## config.mk

```make
export PLATFORM = ihp-sg13g2
export DESIGN_NAME = sfifo_ctrl
export DESIGN_NICKNAME = d
export VERILOG_FILES = /design/src/rtl/sfifo_ctrl.sv
export SDC_FILE = /design/constraint.sdc
export NUM_CORES = 1
export LEC_CHECK = 0
export BUFFER_PORTS_ARGS = -buffer_cell sg13g2_buf_2
export CAP_MARGIN = 20
export CORE_AREA = 24 24 309 312
export CTS_BUF_LIST = sg13g2_buf_4 sg13g2_buf_8
export DETAILED_ROUTE_END_ITERATION = 12
export DIE_AREA = 0 0 333 336
export PLACE_DENSITY = 0.79
export SYNTH_ARGS = -nofsm -noshare
export SYNTH_HDL_FRONTEND = slang
export SYNTH_SLANG_ARGS = --single-unit
```

## constraint.sdc

```tcl
create_clock -name clk -period 1.1 [get_ports clk]
set_input_delay 0.165 -clock clk [delete_from_list [all_inputs] [get_ports clk]]
set_output_delay 0.165 -clock clk [all_outputs]
set_load 0.005 [all_outputs]
```

## src/rtl/sfifo_ctrl.sv

```systemverilog
// Single-clock synchronous FIFO with watermarks, FWFT/registered read and synchronous flush.
// Optional sticky overflow/underflow flags are built only when SFIFO_ERR_EN is defined.
module sfifo_ctrl #(
  parameter int unsigned AW        = 4,
  parameter int unsigned DW        = 32,
  parameter int unsigned FWFT      = 1,
  parameter int unsigned AFULL_TH  = (1 << AW) - 1,
  parameter int unsigned AEMPTY_TH = 1
) (
  input  logic          clk,
  input  logic          reset_n,
  input  logic          we,
  input  logic          re,
  input  logic          flush,
  input  logic [DW-1:0] d,
  output logic [DW-1:0] q,
  output logic          full,
  output logic          empty,
  output logic          afull,
  output logic          aempty,
  output logic [AW:0]   cnt,
  output logic          ovf,
  output logic          udf,
  input  logic          err_clr
);

  localparam int unsigned Depth    = 1 << AW;
  localparam logic [AW:0] DepthC   = (AW + 1)'(Depth);
  localparam logic [AW:0] AfullTh  = (AW + 1)'(AFULL_TH);
  localparam logic [AW:0] AemptyTh = (AW + 1)'(AEMPTY_TH);
  localparam logic [AW:0] PtrOne   = {{AW{1'b0}}, 1'b1};

  logic [DW-1:0] mem [Depth];

  logic [AW:0] wptr_q, wptr_d, rptr_q, rptr_d, cnt_q, cnt_d;
  logic        full_q, empty_q, afull_q, aempty_q;
  logic        full_d, empty_d, afull_d, aempty_d;
  logic        wt, rd;
  logic [AW-1:0] raddr;

  assign wt    = we & ~full_q;
  assign rd    = re & ~empty_q;
  assign raddr = rptr_q[AW-1:0];

  always_comb begin
    wptr_d = wptr_q;
    rptr_d = rptr_q;
    cnt_d  = cnt_q;
    if (flush) begin
      wptr_d = '0;
      rptr_d = '0;
      cnt_d  = '0;
    end else begin
      if (wt) wptr_d = wptr_q + PtrOne;
      if (rd) rptr_d = rptr_q + PtrOne;
      unique case ({wt, rd})
        2'b10:   cnt_d = cnt_q + PtrOne;
        2'b01:   cnt_d = cnt_q - PtrOne;
        default: cnt_d = cnt_q;
      endcase
    end
    // Flags come from the next count so they move on the same edge as cnt.
    full_d   = (cnt_d == DepthC);
    empty_d  = (cnt_d == '0);
    afull_d  = (cnt_d >= AfullTh);
    aempty_d = (cnt_d <= AemptyTh);
  end

  always_ff @(posedge clk or negedge reset_n) begin
    if (!reset_n) begin
      wptr_q   <= '0;
      rptr_q   <= '0;
      cnt_q    <= '0;
      full_q   <= 1'b0;
      empty_q  <= 1'b1;
      afull_q  <= 1'b0;
      aempty_q <= 1'b1;
    end else begin
      wptr_q   <= wptr_d;
      rptr_q   <= rptr_d;
      cnt_q    <= cnt_d;
      full_q   <= full_d;
      empty_q  <= empty_d;
      afull_q  <= afull_d;
      aempty_q <= aempty_d;
    end
  end

  always_ff @(posedge clk) begin
    if (wt && !flush) mem[wptr_q[AW-1:0]] <= d;
  end

  if (FWFT != 0) begin : g_fwft
    // Driven to zero while empty so q reads 0 out of reset.
    assign q = empty_q ? '0 : mem[raddr];
  end else begin : g_reg
    logic [DW-1:0] q_q;
    always_ff @(posedge clk or negedge reset_n) begin
      if (!reset_n)          q_q <= '0;
      else if (rd && !flush) q_q <= mem[raddr];
    end
    assign q = q_q;
  end

  assign full   = full_q;
  assign empty  = empty_q;
  assign afull  = afull_q;
  assign aempty = aempty_q;
  assign cnt    = cnt_q;

`ifdef SFIFO_ERR_EN
  logic ovf_q, udf_q;
  // Setting wins over err_clr in the same cycle.
  always_ff @(posedge clk or negedge reset_n) begin
    if (!reset_n) begin
      ovf_q <= 1'b0;
      udf_q <= 1'b0;
    end else begin
      if (we && full_q && !flush) ovf_q <= 1'b1;
      else if (err_clr)           ovf_q <= 1'b0;
      if (re && empty_q && !flush) udf_q <= 1'b1;
      else if (err_clr)            udf_q <= 1'b0;
    end
  end
  assign ovf = ovf_q;
  assign udf = udf_q;
`else
  logic unused_err_clr;
  assign unused_err_clr = err_clr;
  assign ovf = 1'b0;
  assign udf = 1'b0;
`endif

endmodule

```

-- After elaboration in Yosys (flattened, before gate mapping)
Memory sizes are Yosys's and may differ from the RTL's.
Index checks and enable logic that the tools add are counted.
- add/subtract/negate cells: 4
- magnitude comparators: 2
- eq/ne operators: 3
- multiplexer cells: 9
- bitwise operators: 4
- reduce and logical (&&, ||, !) cells: 5
- operators by type and width (operator ; count):
    $mux 32 ; 1
    $mux 5 ; 5
    $add 5x1->5 const B ; 3
    $pmux 5 s2 ; 1
    $eq 5x5->1 const B ; 1
    $ge 5x4->1 const B ; 1
    $le 5x1->1 const B ; 1
    $logic_not 5->1 ; 1
    $sub 5x1->5 const B ; 1
    $reduce_bool 2->1 ; 2
    $and 1x1->1 ; 2
    $eq 2x1->1 const B ; 1
    $eq 2x2->1 const B ; 1
    $mux 1 ; 2
    $not 1->1 ; 2
    $logic_and 1x1->1 ; 1
    $logic_not 1->1 ; 1
- flip-flop bits (word level): 19
- memory bits (writable): 512
- input bits: 38
- output and inout port bits: 43
- word-level logic and storage cells: 35
- memories: 1
- memory list (memory ; words ; width ; read ports ; clocked after Yosys merged registers in ; wr ports ; line ; source):
    mem ; 16 ; 32 ; 1 ; 0 ; 1 ; 33 ; logic [DW-1:0] mem [Depth];

-- Depth between registers and ports, before layout
Gate-level depths: netlist of run 1.
- word-level depth: 6
- depth in mapped cells: 9
- mapped depth without buffers: 5

-- Least setup slack after synthesis of run 1
No wires, ideal clock.
- path kind: reg2out
- start point: register rptr_q[0]
- end point: output port q[10]
- data arrival time: 1.002 ns
- required time: 0.935 ns
- path slack: -0.067 ns
- stages on the path, launching flop included: 6
- path buffers: 2
- cell sequence: dfrbpq_1 -> buf_2 -> buf_2 -> mux4_1 -> mux4_1 -> and2_1
- longest elaborated chain between the ends: 2
- RTL lines (item ; line ; source):
    start: declaration ; 35 ; logic [AW:0] wptr_q, wptr_d, rptr_q, rptr_d, cnt_q, cnt_d;
    start signal: assignment ; 80 ; rptr_q <= rptr_d;
    $mem_v2 16x32 ; - ;
    $mux 32 ; 95 ; assign q = empty_q ? '0 : mem[raddr];
    end: declaration ; 16 ; output logic [DW-1:0] q,
Every way passes these cells.

-- Final worst setup path of run 1
- start point: register rptr_q[0]
- end point: output port q[5]
The elaborated chain is that of the path after synthesis.

==> metrics.yaml, run 1 <==
setup_path:
  crit_required_ns: 0.94
  cp-end-kind: "primary output"
  r2r_cells: 10
  r2r_end: "mem[11][17]$_DFFE_PP_"
  r2r_setup_slack_ns: -0.40
  critPathKind: "reg -> out"
  crit_family: "multiplexers"
  worstSetupStartpointType: "flop"
  critPathMostFrequentCell: "buf_8"
  r2r-start: "full$_DFF_PN0_"
  crit_buf_inv: 4
  critPathArrivalTime_ns: 1.55
  crit_path_max_fanout: 8
  critPathMaxStageDelay_ns: 0.25
  cp_cell_sequence: "buf_8, buf_8, buf_8, mux4_1, mux4_1, and2_1, buf_2"
  cpMaxStageDelayCell: "dfrbpq_2"
timing:
  setup_viol: 552
  fin_ws_ns: -0.610
  drv_fanout: 1
  rsz0062_at_grt: "yes"
  hold_ws_ns: 0.0461
  slew-limit-headroom_pct: 88.8
  period_minus_slack_ns: 1.71
  worst_slew_pin_slew_ns: 0.282
  fin_crit_sh_pct: 155
  drv_slew: 0
  max_freq_mhz: 585
  hold_viol: 0
  skew_ns: 0.00932
placed_design:
  place_hpwl_um: 60800
  dpl_cell_area_um2: 51700
  portBuffers: 77
  place.gp.congestion: 0.489
clock_tree:
  cts_tree: "built"
  clock_latency_ns: 0.36
  clockBufferDepth: 3
  h-tree-depth: 4
  cts-root-buf: "buf_8"
  cts_made_buffers: 84
  clkSlewWorstSetupHoldPaths_ns: 0.03
  clock_sinks: 529
synth:
  synth_ff_type: "dfrbpq_1"
  yosysWarnings: 1
  syn-cell-area_um2: 45200
  ys_seq_area_share_pct: 57.4
  syn-instance-count: 1522
  ys_seq_elements: 529
  avgSynthCellArea_um2: 29.7
  synth_cell_types: 36
final_layout:
  finalInstanceArea_um2: 57800
  ff_latch_area_um2: 25900
  multi_input_area_um2: 16700
  finalNetCount: 2415
  area_growth_pct: 28.0
  final_core_util_pct: 71.6
  n_fill_cell: 2981
  drive_gt1_share_pct: 19.0
  diodes: 0
drt:
  vias: 15156
  routed_wl_um: 93100
  drc: 0
  vias_per_cell: 6.34
  ant_nets: 0
  routedWlPerCell_um: 39.0
  drt-pass1-iter-count: 4
  drt_iter0_drc: 839
flow_run:
  maxCapViolations: 0
power:
  switching_power_uw: 9160
  switching_share_pct: 17.9
  ir_drop_uv: 12500
  pwr-share-seq_pct: 59.1
  leakagePower_uw: 2.00
  p_int_uw: 41900
  pwr-share-comb_pct: 18.3
  power_uw: 51100
  p_clk_share_pct: 22.5
  p_per_area_nw_per_um2: 884
global_routing:
  antenna_found_initial: 0
  grt_pass1_vias: 15802
  grt.overflow.total: 0
  grt_max_degree: 17
  grt_pass1_wl_um: 128000
  grt_usage_pct: 9.98
floorplan:
  rows: 75
  die-area_um2: 112000
  core_area_um2: 80700
  tap_cells: 0
  initial_core_util_pct: 56.0
  fp.dieH_um: 336
  die_width_um: 333
  ioPinCount: 81
min_path:
  hold_end: "mem[0][30]$_DFFE_PP_"
  hold_depth: 2
  hp-start: "d[30]"
  hp-class: "in -> reg"
status:
  status: "finished, violations left"
  violations: "max-fanout violations, negative setup slack"
-- power groups by stage --
| stage | logic (uW) | clock network (uW) | registers [uW] |
|---|---|---|---|
| 2_1_floorplan | 6390 | 0 | 30000 |
| 3_3_place_gp | 8160 | 0 | 30300 |
| 3_5_place_dp | 8270 | 0 | 30400 |
| 4_1_cts | 8770 | 11400 | 30100 |
| 5_1_grt | 9890 | 12200 | 30300 |
| 6_report | 9370 | 11500 | 30200 |
-- kinds of logic after synthesis --
group           count (synthesis)  synth area share, %
mux                           674                 34.2
flops                         529                 57.4
buf+inv                       194                 5.71
simple gates                  100                 2.03
xor+xnor                       14                0.450
compound gates                  9                0.221
other cells                     2               0.0321
-- worst max path at each step --
stage                                     start              endpoint  cells past startpoint  slack, ns
after floorplan                  full$_DFF_PN0_  mem[3][10]$_DFFE_PP_                      9      -0.04
after global placement    rptr_q[0]$_DFFE_PN0P_                  q[1]                      6      -0.27
after detailed placement                     we        full$_DFF_PN0_                      7      -0.29
after CTS                 rptr_q[0]$_DFFE_PN0P_                 q[23]                      7      -0.61
after global routing      rptr_q[0]$_DFFE_PN0P_                  q[5]                      7      -0.71
final                     rptr_q[0]$_DFFE_PN0P_                  q[5]                      7      -0.61
-- final cells by class --
cell class / instances / area share (%)
clock buffers: 97 / 3.96
clock inverters: 2 / 0.0408
inverters: 3 / 0.0314
multi-input cells: 797 / 28.9
flip-flops and latches: 529 / 44.8
tie cells: 514 / 6.45
repair buffers: 448 / 15.8
-- per-stage QoR --
step	worst slack, ns	cells	TNS, ns
global route	-0.705	2390	-191.22
global placement	-0.267	2225	-89.14
finish	-0.610	2390	-150.40
floorplan	-0.0354	2034	-8.11
CTS	-0.606	2360	-96.98
detailed placement	-0.291	2225	-93.77
-- layer usage --
layer   global-route usage [%]  part of all wire, %  vias up  wire length, um
Metal1                       -                    -     7398                -
Metal2                    25.8                   56     7380            52600
Metal3                    15.1                   40      376            37500
Metal4                  0.0877                  3.3        2             3060
Metal5                       0               0.0054        -                5
-- cell usage after synthesis (3+ instances only) --
cell,count,area (um^2)
dfrbpq_1,529,25900
mux2_1,513,9310
mux4_1,160,6100
buf_1,83,602
buf_8,50,1180
and2_1,35,318
buf_2,34,308
nor2_1,23,167
buf_4,20,290
nand2_1,10,72.6
xor2_1,8,116
nand3_1,7,63.5
xnor2_1,6,87.1
buf_16,4,181
nor2b_1,4,36.3
a21oi_1,3,27.2
a22oi_1,3,32.5
nand2b_1,3,27.2
nor3_1,3,27.2
nor3_2,3,49.0
-- cells in the final DEF (no fill, tap or decap), types with 4 or more instances in the layout --
master	instances
tiehi	512
dfrbpq_1	526
nand2_1	4
buf_16	105
nand2_2	7
nor2_1	17
buf_4	8
buf_8	189
xnor2_1	6
xor2_1	8
nor3_2	4
mux4_1	160
nor2_2	8
dlygate4sd3_1	9
nand3_1	7
mux2_1	513
and2_1	32
buf_2	117
buf_1	117
-- timing repair --
item	CTS	global route
setup buffers	38	33
gates cloned	0	0
endpoints found under the setup margin	554	559
pin swaps	18	24
endpoints found under the hold margin	3	9
hold buffers	3	6
resized for setup	193	85
-- sequential cells by signal, summed over array words and instances, names as in the netlist --
register,cells
afull,1
rptr_q,4
mem,512
full,1
cnt,5
aempty,1
wptr_q,4
empty,1
(Power assumes the default switching activity.)
==> run 2, diff against run 1 <==
Settings changed: CORE_AREA 24 24 309 312 to 24 24 326 329, DIE_AREA 0 0 333 336 to 0 0 350 353, PLACE_DENSITY 0.79 to 0.71.
==> run 2 against run 1 <==
  * Utilization down 8.0 points
  * Critical path depth stayed put
  * Clock power barely moved
  * Critical endpoint is now q[23]
  * Clock-buffer cell count unchanged
  * Wire length is 10% lower
  * Fmax is 3.6% higher
  * Sequential share of layout area decreased by 0.20 points
  * Non-clock buffer count up 3
  * The run still ends with max-fanout violations, negative setup slack unresolved
  * Die area grew 10%
  * Hold slack about the same
==> metrics.yaml, run 2 (synthesis gave the netlist of run 1 again) <==
status:
  status: "finished, violations left"
  violations: "max-fanout violations, negative setup slack"
floorplan:
  die-area_um2: 124000  # +10%
  initial_core_util_pct: 49.5  # -6.5 points
  die_width_um: 350  # +5.1%
  tap_cells: 0  # unchanged
  ioPinCount: 81  # unchanged
  fp.dieH_um: 353  # +5.1%
  rows: 80  # +6.7%
  core_area_um2: 91300  # +13%
min_path:
  hp-class: "in -> reg"
  hold_end: "mem[13][10]$_DFFE_PP_"
  hp-start: "d[10]"
  hold_depth: 2  # unchanged
power:
  switching_power_uw: 8880  # -3.0%
  p_per_area_nw_per_um2: 877  # -0.80%
  switching_share_pct: 17.4  # -0.48 points
  ir_drop_uv: 14400  # +16%
  p_clk_share_pct: 22.5  # about the same
  leakagePower_uw: 2.64  # +32%
  pwr-share-comb_pct: 18.3  # about the same
  power_uw: 50900  # -0.36%
  p_int_uw: 42000  # +0.23%
  pwr-share-seq_pct: 59.2  # about the same
setup_path:
  critPathMaxStageDelay_ns: 0.23  # -0.02 ns
  r2r_setup_slack_ns: -0.39  # about the same
  critPathArrivalTime_ns: 1.49  # -0.06 ns
  critPathKind: "reg -> out"
  crit_family: "multiplexers"
  cpMaxStageDelayCell: "mux4_1"
  crit_buf_inv: 4  # unchanged
  cp_cell_sequence: "buf_8, buf_16, buf_8, mux4_1, mux4_1, and2_1, buf_2"
  r2r-start: "full$_DFF_PN0_"
  r2r_end: "mem[3][1]$_DFFE_PP_"
  crit_path_max_fanout: 7  # -1
  cp-end-kind: "primary output"
  crit_required_ns: 0.94  # about the same
  r2r_cells: 8  # -2
  worstSetupStartpointType: "flop"
final_layout:
  multi_input_area_um2: 16700  # about the same
  ff_latch_area_um2: 25900  # about the same
  finalInstanceArea_um2: 58100  # +0.45%
  largest_reg_flops: 512  # unchanged
  n_fill_cell: 3871  # +30%
  drive_gt1_share_pct: 18.5  # -0.45 points
  final_cell_mix: "dfrbpq_1 (525), mux2_1 (513), tiehi (512)"
  area_growth_pct: 28.6
  diodes: 0  # unchanged
  final_common_cell: "dfrbpq_1"
  finalNetCount: 2418  # +0.12%
timing:
  fin_crit_sh_pct: 150  # -5.4 points
  drv_fanout: 1  # unchanged
  setup_viol: 549  # -0.54%
  slew-limit-headroom_pct: 91.7  # +3.0 points
  skew_ns: 0.0122  # +0.00287 ns
  hold_viol: 0  # unchanged
  drv_slew: 0  # unchanged
  rsz0062_at_grt: "yes"
  worst_slew_pin_slew_ns: 0.207  # -0.0747 ns
  max_freq_mhz: 606  # +3.6%
  fin_ws_ns: -0.550  # +0.0599 ns
  period_minus_slack_ns: 1.65  # -0.0599 ns
flow_run:
  maxCapViolations: 0  # unchanged
placed_design:
  pre_cts_ws_ns: -0.285  # +0.00617 ns
  portBuffers: 77  # unchanged
  dpl_cell_area_um2: 51700  # about the same
  place.gp.congestion: 0.484  # -0.96%
  place_hpwl_um: 59900  # -1.5%
drt:
  drt_iter0_drc: 545  # -35%
  routed_wl_um: 83800  # -10%
  metal3_length_um: 38000  # +1.4%
  wl_metal4_um: 1040  # -66%
  vias: 14218  # -6.2%
  drc: 0  # unchanged
  routedWlPerCell_um: 35.0  # -10%
  drt-pass1-iter-count: 4  # unchanged
  ant_nets: 0  # unchanged
  vias_per_cell: 5.94  # -6.3%
  wl_metal2_um: 44700  # -15%
clock_tree:
  clock_sinks: 529  # unchanged
  cts_tree: "built"
  clock_latency_ns: 0.38  # +0.02 ns
  h-tree-depth: 4  # unchanged
  clockBufferDepth: 3  # unchanged
  clkSlewWorstSetupHoldPaths_ns: 0.03  # about the same
  cts_made_buffers: 84  # unchanged
  cts-root-buf: "buf_8"
global_routing:
  grt_pass1_wl_um: 125000  # -2.8%
  grt.overflow.total: 0  # unchanged
  grt_usage_pct: 8.78  # -1.2 points
  antenna_found_initial: 0  # unchanged
  grt_max_degree: 17  # unchanged
  grt_pass1_vias: 15812  # +0.063%
-- run 2: repair_timing --
action	CTS	global route
setup buffers	42	14
setup endpoints to repair	551	558
gates resized for setup	202	55
pin swaps	23	11
cloned	0	0
endpoints found under the hold margin	54	5
hold buffers	25	3
-- run 2: through the flow --
step	cells	TNS, ns	hold WS, ns	util, %
after detailed placement	2218	-103.74	0.309	56.7
after floorplan	2034	-8.11	0.262	-
final	2394	-142.68	0.0463	63.6
after global placement	2218	-101.61	0.307	56.7
after global routing	2394	-177.92	0.000547	63.6
after CTS	2384	-77.10	0.00237	63.0
-- run 2: worst max-delay path by stage --
stage                                     start                    to  slack (ns)  depth (start not counted)
after detailed placement                     we  mem[13][7]$_DFFE_PP_       -0.28                          8
after floorplan                  full$_DFF_PN0_  mem[3][10]$_DFFE_PP_       -0.04                          9
after CTS                 rptr_q[0]$_DFFE_PN0P_                 q[23]       -0.60                          7
after global routing      rptr_q[0]$_DFFE_PN0P_                 q[29]       -0.66                          7
after global placement                       we   mem[7][7]$_DFFE_PP_       -0.29                          8
final                     rptr_q[0]$_DFFE_PN0P_                 q[23]       -0.55                          7
-- run 2: cell type report --
cell class                      count  share of cell area [%]
Clock inverter                      3                  0.0406
Multi-Input combinational cell    797                    28.8
Timing Repair Buffer              451                    16.1
Inverter                            3                  0.0312
Clock buffer                       97                    3.94
Sequential cell                   529                    44.6
Tie cell                          514                    6.42
-- run 2: metal layers --
layer / up-vias / share of wire [%] / GRT usage (%)
Metal5: - / 0.020 / 0
Metal4: 4 / 1.2 / 0.142
Metal3: 169 / 45 / 14.9
Metal2: 6648 / 53 / 20.6
Metal1: 7397 / - / -
-- run 2: power groups by stage --
stage	logic (uW)	registers (uW)	clock network (uW)
global placement	8110	30300	0
finish	9320	30200	11400
CTS	9130	30200	11500
detailed placement	8230	30400	0
floorplan	6390	30000	0
global route	9920	30300	12200
==> run 3, diff against run 2 <==
Settings changed: CELL_PAD_IN_SITES_DETAIL_PLACEMENT set to 1, CELL_PAD_IN_SITES_GLOBAL_PLACEMENT set to 2, CORE_AREA 24 24 326 329 to 24 24 342 345, DIE_AREA 0 0 350 353 to 0 0 366 369, PLACE_DENSITY 0.71 to not set, PLACE_DENSITY_LB_ADDON set to 0.1, SKIP_CTS_REPAIR_TIMING set to 1.
==> run 3 against run 2 <==
  * The run still ends with max-fanout violations, negative setup slack unresolved
  * First-iteration DRC count is 14% lower
  * Total power barely moved
  * Clock skew shrank 0.0050 ns
  * Via count fell by 0.58%
  * Non-clock buffer count grew 12
  * Critical path type unchanged
==> metrics.yaml, run 3 (synthesis gave the netlist of run 1 again) <==
setup_path:
  worstSetupStartpointType: "flop"
  cpMaxStageDelayCell: "dfrbpq_2"
  r2r_end: "mem[12][29]$_DFFE_PP_"
  r2r-start: "full$_DFF_PN0_"
  r2r_cells: 10  # +2
  critPathMostFrequentCell: "buf_16"
  crit_required_ns: 0.94  # about the same
  critPathKind: "reg -> out"
  critPathArrivalTime_ns: 1.51  # +0.02 ns
  r2r_setup_slack_ns: -0.32  # +0.07 ns
  critPathMaxStageDelay_ns: 0.22  # about the same
  crit_path_max_fanout: 8  # +1
  cp-end-kind: "primary output"
  cp_cell_sequence: "buf_16, buf_16, buf_16, buf_16, mux4_1, mux4_1, and2_1, buf_2"
global_routing:
  grt_max_degree: 17  # unchanged
  grt_pass1_wl_um: 128000  # +2.7%
  grt_pass1_vias: 15820  # +0.051%
  antenna_found_initial: 0  # unchanged
  grt.overflow.total: 0  # unchanged
  grt_usage_pct: 8.38  # -0.40 points
placed_design:
  dp.cells: 2222  # +0.18%
  place.gp.congestion: 0.460  # -5.1%
  place_hpwl_um: 63700  # +6.4%
  portBuffers: 77  # unchanged
drt:
  wl_metal2_um: 49700  # +11%
  vias: 14136  # -0.58%
  routedWlPerCell_um: 36.8  # +5.2%
  vias_per_cell: 5.88  # -1.0%
  wl_metal4_um: 528  # -49%
  drt_iter0_drc: 471  # -14%
  ant_nets: 0  # unchanged
  routed_wl_um: 88500  # +5.7%
  drt-pass1-iter-count: 4  # unchanged
  drc: 0  # unchanged
  metal3_length_um: 38300  # +0.74%
min_path:
  hold_depth: 3  # +1
  hold_end: "afull$_DFF_PN0_"
  hp-class: "in -> reg"
  hp-start: "flush"
final_layout:
  final_cell_mix: "dfrbpq_1 (524), mux2_1 (513), tiehi (512)"
  n_fill_cell: 5476  # +41%
  largest_reg_flops: 512  # unchanged
  final_core_util_pct: 57.7  # -5.9 points
  drive_gt1_share_pct: 18.5  # +0.040 points
  final_common_cell: "dfrbpq_1"
  diodes: 0  # unchanged
  finalNetCount: 2430  # +0.50%
  area_growth_pct: 28.9
  layout.cells.non_filler: 2405  # +0.46%
timing:
  slew-limit-headroom_pct: 91.2  # -0.55 points
  drv_slew: 0  # unchanged
  fin_crit_sh_pct: 152  # +2.4 points
  skew_ns: 0.00717  # -0.00502 ns
  period_minus_slack_ns: 1.68  # +0.0268 ns
  fin_ws_ns: -0.577  # -0.0268 ns
  setup_viol: 548  # -0.18%
  drv_fanout: 1  # unchanged
  hold_viol: 0  # unchanged
  max_freq_mhz: 596  # -1.6%
  worst_slew_pin_slew_ns: 0.221  # +0.0139 ns
  rsz0062_at_grt: "yes"
clock_tree:
  clockBufferDepth: 3  # unchanged
  clock_sinks: 529  # unchanged
  clock_latency_ns: 0.39  # about the same
  clkSlewWorstSetupHoldPaths_ns: 0.03  # about the same
  cts-root-buf: "buf_8"
  cts_tree: "built"
  h-tree-depth: 4  # unchanged
  cts_made_buffers: 84  # unchanged
floorplan:
  rows: 84  # +5.0%
  fp.dieH_um: 369  # +4.5%
  tap_cells: 0  # unchanged
  initial_core_util_pct: 44.8  # -4.7 points
  core_area_um2: 101000  # +11%
  die-area_um2: 135000  # +9.3%
  ioPinCount: 81  # unchanged
  die_width_um: 366  # +4.6%
flow_run:
  maxCapViolations: 0  # unchanged
power:
  leakagePower_uw: 2.99  # +13%
  p_per_area_nw_per_um2: 874  # -0.30%
  ir_drop_uv: 9080  # -37%
status:
  status: "finished, violations left"
  violations: "max-fanout violations, negative setup slack"
[run 3: area by class of cell]
cell class / count / area, um^2 / share of cell area [%]
clock buffer: 97 / 2290 / 3.93
timing repair buffer: 463 / 9490 / 16.3
inverter: 3 / 30.8 / 0.0530
clock inverter: 2 / 23.6 / 0.0405
sequential: 529 / 25900 / 44.5
tie: 514 / 3730 / 6.41
multi-input combinational: 797 / 16700 / 28.7
[run 3: through the flow]
step                setup TNS (ns)  hold WS [ns]  area (um^2)  worst slack, ns  total power, uW
floorplan                    -8.11         0.262        49100          -0.0354            36400
global placement            -82.82         0.308        52000           -0.260            38500
detailed placement          -88.68         0.309        52000           -0.260            38700
CTS                        -105.31       -0.0667        54300           -0.723            50200
global route               -162.99        0.0560        58200           -0.746            52600
finish                     -112.86         0.121        58200           -0.577            50900
[run 3: critical path: cells and delay by family, from the launching register on]
family,cells,cell delay (ns)
flops,1,0.22
mux,2,0.42
simple gates,1,0.08
buf+inv,5,0.40
[run 3: power by group]
part           total, uW  switching, uW  internal [uW]
sequential         30100            859          29300
clock              11600           5070           6500
combinational       9200           2980           6210
[run 3: worst max-delay path by stage]
| stage | start | cells past startpoint | slack (ns) | endpoint |
|---|---|---|---|---|
| 6_report | rptr_q[0]$_DFFE_PN0P_ | 8 | -0.58 | q[1] |
| 5_1_grt | rptr_q[0]$_DFFE_PN0P_ | 8 | -0.75 | q[1] |
| 4_1_cts | rptr_q[0]$_DFFE_PN0P_ | 7 | -0.72 | q[14] |
| 3_5_place_dp | rptr_q[0]$_DFFE_PN0P_ | 7 | -0.26 | q[14] |
| 3_3_place_gp | rptr_q[0]$_DFFE_PN0P_ | 7 | -0.26 | q[8] |
| 2_1_floorplan | full$_DFF_PN0_ | 9 | -0.04 | mem[3][10]$_DFFE_PP_ |
[run 3: layer usage]
layer   share of wire, %  vias up  global-route usage [%]
Metal1                 -     7441                       -
Metal2                56     6637                    20.4
Metal3                43       58                    13.7
Metal4              0.60        0                       0
Metal5                 0        -                       0
